===== config.mk =====
export PLATFORM = ihp-sg13g2
export DESIGN_NAME = data_mem_loader
export DESIGN_NICKNAME = d
export VERILOG_FILES = /design/src/rtl/data_mem_loader.sv
export SDC_FILE = /design/constraint.sdc
export NUM_CORES = 1
export LEC_CHECK = 0
export BUFFER_PORTS_ARGS = -buffer_cell sg13g2_buf_2
export CAP_MARGIN = 20
export CORE_ASPECT_RATIO = 1.75
export CORE_MARGIN = 18
export CORE_UTILIZATION = 48
export DETAILED_ROUTE_END_ITERATION = 8
export GPL_TIMING_DRIVEN = 1
export PLACE_DENSITY = 0.76
export REMOVE_ABC_BUFFERS = 1
export SETUP_SLACK_MARGIN = 0.05
export SLEW_MARGIN = 10
export SYNTH_ARGS = -nofsm -noshare
export SYNTH_HDL_FRONTEND = slang
export SYNTH_SLANG_ARGS = --single-unit

===== constraint.sdc =====
create_clock -name clk -period 3.3 [get_ports clk]
set_input_delay 0.495 -clock clk [delete_from_list [all_inputs] [get_ports clk]]
set_output_delay 0.495 -clock clk [all_outputs]
set_load 0.05 [all_outputs]

===== src/rtl/data_mem_loader.sv =====
// Bus-master copy engine between a valid/ready stream and the 16-bit data memory.
// LOAD writes an input stream into consecutive words; DUMP reads consecutive words onto an output stream.
module data_mem_loader #(
  parameter int DEPTH = 24
) (
  input  logic        clk,
  input  logic        rst,
  input  logic        start,
  input  logic        mode,
  input  logic [15:0] base_addr,
  input  logic [15:0] length,
  input  logic [15:0] in_data,
  input  logic        in_valid,
  output logic        in_ready,
  output logic [15:0] out_data,
  output logic        out_valid,
  input  logic        out_ready,
  output logic [15:0] data_mem_data,
  output logic [15:0] data_mem_addr,
  output logic        mem_write,
  output logic        mem_read,
  input  logic [15:0] data_mem_strm,
  output logic        busy,
  output logic        done,
  output logic        err
);

  typedef enum logic [1:0] {
    IDLE,
    LOAD,
    DUMP,
    DONE
  } state_t;

  state_t      st;
  logic [15:0] addr;
  logic [15:0] remain;

  logic [16:0] end_addr;
  logic        range_bad;
  logic        out_free;
  logic        adv;

  // The 17-bit sum catches ranges whose end would wrap past 0xFFFF.
  assign end_addr  = {1'b0, base_addr} + {1'b0, length};
  assign range_bad = end_addr > 17'(DEPTH);
  assign out_free  = !out_valid || out_ready;
  assign adv       = (st == DUMP) && (remain != 16'd0) && out_free;

  assign in_ready      = (st == LOAD);
  assign mem_write     = (st == LOAD) && in_valid;
  assign data_mem_data = (st == LOAD) ? in_data : 16'd0;
  assign data_mem_addr = addr;
  assign mem_read      = adv;
  assign busy          = (st != IDLE);
  assign done          = (st == DONE);

  // NOTE: state registers use non-blocking assignments so every branch reads pre-edge values.
  always_ff @(posedge clk or negedge rst) begin
    if (!rst) begin
      st        <= IDLE;
      addr      <= 16'd0;
      remain    <= 16'd0;
      out_data  <= 16'd0;
      out_valid <= 1'b0;
      err       <= 1'b0;
    end else begin
      case (st)
        IDLE: begin
          if (start) begin
            if (range_bad) begin
              err <= 1'b1;
            end else begin
              err    <= 1'b0;
              addr   <= base_addr;
              remain <= length;
              if (length == 16'd0) st <= DONE;
              else if (mode)       st <= DUMP;
              else                 st <= LOAD;
            end
          end
        end

        LOAD: begin
          if (in_valid) begin
            addr   <= addr + 16'd1;
            remain <= remain - 16'd1;
            if (remain == 16'd1) st <= DONE;
          end
        end

        DUMP: begin
          if (adv) begin
            out_data  <= data_mem_strm;
            out_valid <= 1'b1;
            addr      <= addr + 16'd1;
            remain    <= remain - 16'd1;
          end else if (out_free) begin
            // Not advancing while the sink is free means the block is exhausted.
            out_valid <= 1'b0;
            st        <= DONE;
          end
        end

        DONE:    st <= IDLE;
        default: st <= IDLE;
      endcase
    end
  end

endmodule


==> results by group, run 1 <==
Pwr
  • Leak: between 400 and 500 nW
  • VDD IR max: 0.00210 V
  • Total power: roughly 1.5 mW
  • Power per Cell Area: 194 nW/um^2

Timing
  • Max-slew headroom: 84.3%
  • Setup TNS: 0 ns
  • Fmax achieved: 410 MHz
  • Period minus WS final: 2.44 ns
  • Max-fanout violation count: 0
  • Tcrit/Tclk final: 74.0%
  • Least-Margin Pin Slew: between 0.3 and 0.4 ns
  • Skew final: between 0.0015 and 0.002 ns
  • Fin. Hold Viols: 0
  • Final max-slew violation count: 0
  • RSZ-0062 raised after global routing: no
  • # setup viols final: 0

Logic synthesis
  • Gate Count Post-Synth: slightly below 500
  • Flops & latches, synth: 52
  • Largest cells by area after synthesis: dfrbpq_1 (38%), o21ai_1 (9.1%), mux2_1 (4.9%)
  • Post-synthesis average cell area: 13.8 um^2
  • Synth warn: 1
  • Top-area cell type share of the netlist area: between 30% and 40%
  • Synthesized area: around 6700 um^2
  • Main synth FF type: dfrbpq_1
  • Yosys cell types: 34
  • Dominant cell type by area after synthesis: dfrbpq_1
  • Seq/Total Area, Yosys: between 30% and 40%

Die
  • Row count: 41
  • Die Span Y: roughly 190 um
  • Tapcell count: 0
  • Top-Level Pins: 125
  • Initial Util: between 40% and 50%
  • Chip width: 125 um
  • Die area: 24,100 um^2
  • Core ar.: approximately 14,000 um^2

Place
  • Routability cong.: a little over 0.5
  • Port buffer count: ~120
  • DP HPWL: around 13 mm

Cells and area
  • Filler cell count: approximately 800
  • Final net count: about 700
  • Commonest non-fill, non-tap cell in the layout: buf_2
  • Ratio of cells with drive above 1 in the final layout: a little under a quarter
  • Area Growth Syn to Fin: 18.3%
  • Most frequent cells in the layout: buf_2 (124), o21ai_1 (67), dfrbpq_1 (52)
  • Diodes inserted: 0

Worst setup path
  • Kind of critical path: in -> reg
  • Required time of the critical path: approximately 3.4 ns
  • CP Launch Type: primary input
  • CP arrival: around 2.5 ns
  • CP Capture Type: flip-flop
  • Worst-path maximum fanout: 8
  • FF-to-FF setup slack: between 1 and 1.5 ns

Detailed routing
  • Final ANT Viol Nets: 0
  • Drt via density: 6.42
  • Vias: 3,949
  • Drc violations: 0
  • Detailed-route wire length per cell: 26.2 um
  • DRT iter0 DRCs: roughly 260
  • Final Routed Wirelength: around 16 mm
  • Drt pass-1 iters: 5

Flow run
  • Maximum capacitance violations: 0

CTS
  • Number of post-CTS setup repair buffers: 0
  • Cts hold-fix bufs: 0
  • Worst skew pair latency: 0.17 ns
  • CTS tree: done
  • Root Buffer Master: buf_8
  • Clock-pin slew on the worst setup and hold paths: about 0.03 ns
  • CTS resizes: 0
  • Clock sink count: 52
  • Maximum root-to-sink buffer count: 2
  • CTS H-tree depth: 3
  • CTS Buf Count: 9

Global route
  • First-pass GRT wire length: ~25 mm
  • Vias in the first global route: 3,730
  • Pin count of the biggest net entering global routing: 9
  • All-layer global routing usage: a little under a tenth
  • Initial antenna violation count: 0
  • GR Overflow Total: 0

Outcome
  • Outcome: finished clean

Hold path
  • Class of the worst hold path: reg -> reg
-- power breakdown --
part | internal, mW | total (mW) | switching (mW)
logic | 0.0993 | 0.262 | 0.162
clock network | 0.204 | 0.354 | 0.149
registers | 0.895 | 0.929 | 0.0342
-- cells in the mapped netlist (11+ instances only) --
master / instances
and2_1: 24
nand3_1: 21
nand2_1: 31
or2_1: 11
inv_1: 31
nor2_1: 35
mux2_1: 18
nor4_1: 14
o21ai_1: 67
a22oi_1: 17
nor3_1: 25
dfrbpq_1: 52
a21oi_1: 21
buf_1: 28
-- kinds of logic after synthesis --
logic type      Yosys count  share of synthesized area (%)
compound gates          122                           18.2
xor+xnor                  6                           1.30
mux                      18                           4.86
flops                    52                           37.9
buf+inv                  73                           8.19
simple gates            214                           29.6
-- sequential cells by signal, summed over array words and instances (netlist names) --
register       cells
st                 2
remain            16
data_mem_addr     16
err                1
out_data          16
out_valid          1
-- worst max-delay path, cell delays in order --
cell	delay, ns
buf_2	0.09
a21o_2	0.16
a221oi_1	0.34
or4_1	0.20
o21ai_1	0.05
nor4_1	0.18
o21ai_1	0.13
nor4_2	0.22
nand2b_1	0.19
buf_1	0.20
buf_1	0.17
a22oi_1	0.08
-- per-stage QoR --
step	std cells	worst slack [ns]	hold WS [ns]	area, um^2	utilization [%]
after CTS	615	0.861	0.294	7950	57.8
after global routing	615	0.642	0.311	7950	57.8
after detailed placement	602	0.675	0.283	7710	56.1
final	615	0.858	0.291	7950	57.8
after floorplan	443	0.580	0.284	6340	-
after global placement	602	0.746	0.279	7710	56.1
-- routing by layer --
metal	GRT usage, %	wire length [um]	vias up
Metal5	0	11	-
Metal4	0.411	870	4
Metal2	26.1	9160	1768
Metal3	11.5	6080	167
Metal1	-	-	2010
-- final cells by class --
cell class                      count  area, um^2  share of cell area [%]
Clock buffer                        9         212                    2.67
Clock inverter                      4        21.8                   0.274
Inverter                           31         169                    2.12
Timing Repair Buffer              159        1380                    17.3
Sequential cell                    52        2550                    32.0
Multi-Input combinational cell    360        3620                    45.5
-- final timing paths --
path,startpoint,end,cells after the start
setup / recovery,base_addr[0],data_mem_addr[4],12
hold / removal,err,err,2
setup reg to reg,remain[0],data_mem_addr[9],12
hold reg to reg,err,err,2
max in group asynchronous,rst,remain[15],4
min in group asynchronous,rst,out_data[5],1
(Power assumes the default switching activity.)
==> run 2, diff against run 1 <==
Settings changed: PLACE_DENSITY 0.76 to 0.79.
Clock period 3.3 ns to 2.1 ns, I/O delays scaled along.
==> results by group, run 2 (synthesis gave the netlist of run 1 again) <==
Outcome
  • Outcome: finished clean

Detailed routing
  • Drt pass-1 iters: 5
  • Drt via density: about 6.4
  • DRT iter0 DRCs: 217
  • Final Routed Wirelength: around 16 mm
  • Final ANT Viol Nets: 0
  • Detailed-route wire length per cell: approximately 26 um
  • Drc violations: 0
  • Vias: 4,039

Die
  • Tapcell count: 0
  • Initial Util: 48.8%
  • Die area: around 24,000 um^2
  • Core ar.: roughly 14,000 um^2
  • Top-Level Pins: 125
  • Row count: slightly above 40
  • Chip width: around 130 um
  • Die Span Y: a little under 200 um

Worst setup path
  • Critical path cell sequence: buf_2 > nor4_1 > nand2b_1 > nor3_2 > nand4_1 > nor4_1 > o21ai_1 > nor4_2 > buf_2 > buf_2 > o21ai_1 > a22oi_1
  • CP arrival: between 1.5 and 2 ns
  • CP Launch Type: primary input
  • Setup crit start: length[12]
  • Worst r2r path cells: 10
  • FF-to-FF setup slack: 0.27 ns
  • Worst-path maximum fanout: 8
  • CP Capture Point: remain[10]
  • Top Family by Delay on Critical Path: simple AND/OR/NAND/NOR gates
  • Worst reg2reg startpoint: remain[9]
  • R2r endpoint: data_mem_addr[3]
  • Levels on crit path: 12
  • Crit-path max cell delay: roughly 0.18 ns
  • CP max-delay cell: nor4_1
  • CP most frequent cell: buf_2
  • Kind of critical path: in -> reg
  • Required time of the critical path: roughly 2.1 ns
  • Buf/Inv on CP: 3
  • CP Capture Type: flip-flop

Place
  • DP HPWL: 13.5 mm
  • Port buffer count: 124
  • Routability cong.: approximately 0.52
  • Placement Setup Slack: -0.0147 ns

Global route
  • Metal4 GRT Util: less than 1%
  • GR Overflow Total: 0
  • Initial antenna violation count: 0
  • All-layer global routing usage: ~9.1%
  • First-pass GRT wire length: 25.2 mm
  • Most Crowded Layer GR: Metal2
  • Pin count of the biggest net entering global routing: 9
  • GR Layer Usage Metal3: between 10% and 20%
  • Vias in the first global route: just under 4,000
  • Metal2 global-route usage: roughly a quarter

Cells and area
  • Area Growth Syn to Fin: 20.8%
  • Filler cell count: between 700 and 800
  • Reg area: around 2500 um^2
  • Commonest non-fill, non-tap cell in the layout: buf_2
  • Final net count: 700
  • Diodes inserted: 0
  • Most frequent cells in the layout: buf_2 (130), o21ai_1 (67), dfrbpq_1 (52)
  • Area occupied by multi-input gates: about 3600 um^2
  • Ratio of cells with drive above 1 in the final layout: about a quarter

CTS
  • Worst skew pair latency: between 0.15 and 0.2 ns
  • CTS Buf Count: 9
  • CTS H-tree depth: 3
  • Cts hold-fix bufs: 0
  • Clock-pin slew on the worst setup and hold paths: roughly 0.030 ns
  • Root Buffer Master: buf_8
  • Maximum root-to-sink buffer count: 2
  • Clock sink count: 52
  • CTS tree: done

Pwr
  • Total power: around 2.4 mW
  • Power per Cell Area: 301 nW/um^2
  • Internal cell power: approximately 1.9 mW
  • Combinational power share: 17.0%
  • VDD IR max: approximately 0.0043 V
  • Sw Share: between 20% and 30%
  • Sequential power share: about three fifths
  • Net Sw Power: between 0.5 and 0.6 mW
  • Clock power share: between 20% and 30%
  • Leak: about 400 nW

Timing
  • Fmax achieved: approximately 540 MHz
  • Max-fanout violation count: 0
  • Skew final: 0.00384 ns
  • Max-slew headroom: approximately 87%
  • RSZ-0062 raised after global routing: no
  • Period minus WS final: 1.86 ns
  • Tcrit/Tclk final: between 80% and 90%
  • Final max-slew violation count: 0
  • Least-Margin Pin Slew: around 0.34 ns
  • Setup ws final: between 0.2 and 0.25 ns
  • # setup viols final: 0
  • Fin. Hold Viols: 0

Hold path
  • Class of the worst hold path: reg -> reg

Flow run
  • Maximum capacitance violations: 0
## run 2: cell types whose count changed in the layout (fill, tap and decap cells not counted), sizes merged
cell | previous run | this run
buf | 168 | 185
## run 2: worst min path at each step
| stage | from | to | slack, ns | cells after the start |
|---|---|---|---|---|
| after global placement | err | err | 0.29 | 2 |
| after detailed placement | err | err | 0.29 | 2 |
| after floorplan | remain[4] | remain[4] | 0.28 | 2 |
| after global routing | data_mem_strm[4] | out_data[4] | 0.31 | 2 |
| after CTS | err | err | 0.30 | 2 |
| final | err | err | 0.30 | 2 |
## run 2: final cells by class
type / instances / area share [%]
Multi-Input combinational cell: 360 / 44.8
Sequential cell: 52 / 31.4
Timing Repair Buffer: 176 / 18.9
Clock buffer: 9 / 2.62
Inverter: 31 / 2.08
Clock inverter: 4 / 0.268
## run 2: timing repair
item | in CTS | in global routing
resized for setup | 0 | 2
setup buffers | 0 | 3
setup endpoints to repair | 0 | 16
hold endpoints to repair | 0 | 0
## run 2: through the flow
stage / hold slack (ns) / area (um^2) / util [%] / instances / setup TNS (ns)
2_1_floorplan: 0.284 / 6340 / - / 443 / -12.23
3_3_place_gp: 0.292 / 7840 / 57.0 / 616 / 0
3_5_place_dp: 0.290 / 7840 / 57.0 / 616 / -0.0353
4_1_cts: 0.300 / 8080 / 58.7 / 629 / 0
5_1_grt: 0.314 / 8110 / 58.9 / 632 / 0
6_report: 0.299 / 8110 / 58.9 / 632 / 0
## run 2: tightest hold or removal path, delay by kind of cell (launching register included)
kind	cells	cell delay [ns]
DFF	1	0.18
and+or+nand+nor	1	0.04
AOI/OAI and AO/OA	1	0.04
## run 2: per-layer routing
metal	part of all wire [%]	wire [um]
Metal5	0	0
Metal4	4.4	718
Metal3	39	6380
Metal2	56	9100
## run 2: power groups by stage
stage	clock network [mW]	registers, mW	logic [mW]
floorplan	0	1.53	0.179
global placement	0	1.47	0.403
detailed placement	0	1.47	0.412
CTS	0.576	1.46	0.414
global route	0.614	1.47	0.451
finish	0.566	1.46	0.415
==> run 3, diff against run 2 <==
Settings changed: CORE_UTILIZATION 48 to 49, PLACE_DENSITY 0.79 to 0.8.
==> results by group, run 3 (synthesis gave the netlist of run 1 again) <==
Pwr
  • Internal cell power: around 1.9 mW
  • Total power: ~2.4 mW
  • Sequential power share: 59.7%
  • Clock power share: a little under a quarter
  • Sw Share: between 20% and 30%
  • Power per Cell Area: 300 nW/um^2
  • Leak: ~360 nW
  • Net Sw Power: 0.554 mW
  • Combinational power share: 17.3%
  • VDD IR max: between 0.004 and 0.005 V

Global route
  • Initial antenna violation count: 0
  • All-layer global routing usage: 9.30%
  • First-pass GRT wire length: about 25 mm
  • Vias in the first global route: around 3,800
  • GR Overflow Total: 0
  • Pin count of the biggest net entering global routing: 9

Cells and area
  • Final Cell Area: 8140 um^2
  • Commonest non-fill, non-tap cell in the layout: buf_2
  • Final net count: 703
  • Area Growth Syn to Fin: 21.2%
  • Core Util, Final: approximately three fifths
  • Diodes inserted: 0
  • Most frequent cells in the layout: buf_2 (131), o21ai_1 (67), dfrbpq_1 (52)
  • Ratio of cells with drive above 1 in the final layout: 23.6%

Detailed routing
  • Final ANT Viol Nets: 0
  • Drc violations: 0
  • Vias: approximately 4,000
  • DRT iter0 DRCs: ~430
  • Detailed-route wire length per cell: between 20 and 30 um
  • Final Routed Wirelength: ~16 mm
  • Drt via density: 6.41
  • Drt pass-1 iters: 4

Worst setup path
  • Required time of the critical path: roughly 2.1 ns
  • CP Launch Type: primary input
  • Kind of critical path: in -> reg
  • Worst-path maximum fanout: 7
  • CP arrival: 1.96 ns
  • CP Capture Type: flip-flop

CTS
  • Cts hold-fix bufs: 0
  • Worst skew pair latency: between 0.15 and 0.2 ns
  • Maximum root-to-sink buffer count: 2
  • CTS tree: done
  • Clock sink count: 52
  • CTS H-tree depth: 3
  • Root Buffer Master: buf_8
  • CTS Buf Count: 9
  • Clock-pin slew on the worst setup and hold paths: about 0.030 ns

Flow run
  • Maximum capacitance violations: 0

Place
  • Placement Setup Slack: -0.139 ns
  • Placed inst area: between 7000 and 8000 um^2
  • DP HPWL: ~13 mm
  • Routability cong.: 0.537
  • Port buffer count: 124

Die
  • Row count: 40
  • Tapcell count: 0
  • Core ar.: ~13,000 um^2
  • Chip width: approximately 120 um
  • Die area: 23,800 um^2
  • Die Span Y: between 150 and 200 um
  • Initial Util: 50.6%
  • Top-Level Pins: approximately 130

Timing
  • # setup viols final: 0
  • Fmax achieved: roughly 520 MHz
  • Period minus WS final: between 1.5 and 2 ns
  • Fin. Hold Viols: 0
  • Skew final: between 0.003 and 0.004 ns
  • Max-slew headroom: a little over four fifths
  • RSZ-0062 raised after global routing: no
  • Max-fanout violation count: 0
  • Final max-slew violation count: 0
  • Tcrit/Tclk final: about nine tenths
  • Least-Margin Pin Slew: between 0.3 and 0.4 ns
  • Setup ws final: between 0.15 and 0.2 ns

Hold path
  • Class of the worst hold path: reg -> reg

Outcome
  • Outcome: finished clean
## run 3: cell count changes in the layout (fill, tap and decap cells not counted)
cell | before | now
nor4_2 | 1 | 2
buf_2 | 130 | 131
buf_4 | 0 | 2
nand2b_2 | 1 | 0
buf_8 | 10 | 9
nor4_1 | 14 | 13
buf_1 | 45 | 46
nand2b_1 | 9 | 10
## run 3: layout make-up
| type | count | area (um^2) |
|---|---|---|
| clock buffer | 9 | 212 |
| clock inverter | 4 | 21.8 |
| fill | 728 | 5140 |
| inverter | 31 | 169 |
| multi-input combinational | 360 | 3640 |
| sequential | 52 | 2550 |
| timing repair buffer | 179 | 1550 |
## run 3: routing by layer
| metal | track usage [%] | routed length [um] | vias to the layer above | part of all wire, % |
|---|---|---|---|---|
| Metal5 | 0 | 0 | - | 0 |
| Metal4 | 0.278 | 834 | 0 | 5.1 |
| Metal3 | 11.6 | 6150 | 160 | 37 |
| Metal1 | - | - | 2055 | - |
| Metal2 | 27.5 | 9430 | 1858 | 57 |
## run 3: timing repair
item | CTS | global route
setup buffers | 0 | 3
endpoints found under the hold margin | 0 | 0
gates resized for setup | 1 | 3
pin swaps | 0 | 1
endpoints found under the setup margin | 2 | 23
## run 3: path summary, 6_finish.rpt
| check | to | start | depth (start not counted) | slack, ns |
|---|---|---|---|---|
| worst min-delay path | err | err | 2 | 0.30 |
| max in group asynchronous | data_mem_addr[3] | rst | 3 | 1.16 |
| worst max-delay path | data_mem_addr[2] | length[12] | 12 | 0.18 |
| worst max register to register | remain[13] | remain[9] | 10 | 0.35 |
| min in group asynchronous | out_data[0] | rst | 2 | 0.54 |
| worst min register to register | err | err | 2 | 0.30 |
## run 3: power groups by stage
| stage | clock network, mW | logic, mW | registers, mW |
|---|---|---|---|
| after floorplan | 0 | 0.179 | 1.53 |
| after global placement | 0 | 0.409 | 1.47 |
| after detailed placement | 0 | 0.419 | 1.47 |
| after CTS | 0.574 | 0.422 | 1.46 |
| after global routing | 0.608 | 0.459 | 1.47 |
| final | 0.561 | 0.424 | 1.46 |
## run 3: stage by stage
stage / TNS (ns) / hold slack (ns) / cells
finish: 0 / 0.298 / 635
floorplan: -12.23 / 0.284 / 443
global placement: -1.47 / 0.280 / 619
detailed placement: -1.98 / 0.289 / 619
global route: 0 / 0.310 / 635
CTS: 0 / 0.298 / 632
## run 3: critical path, stage by stage
cell and delay (ns):
buf_2 0.06, nor4_1 0.18, nand2b_1 0.12, nor3_2 0.14, nand4_1 0.17, nor4_2 0.18
o21ai_1 0.13, nor4_2 0.19, buf_2 0.15, buf_2 0.13, nand3b_1 0.09, nand4_1 0.11
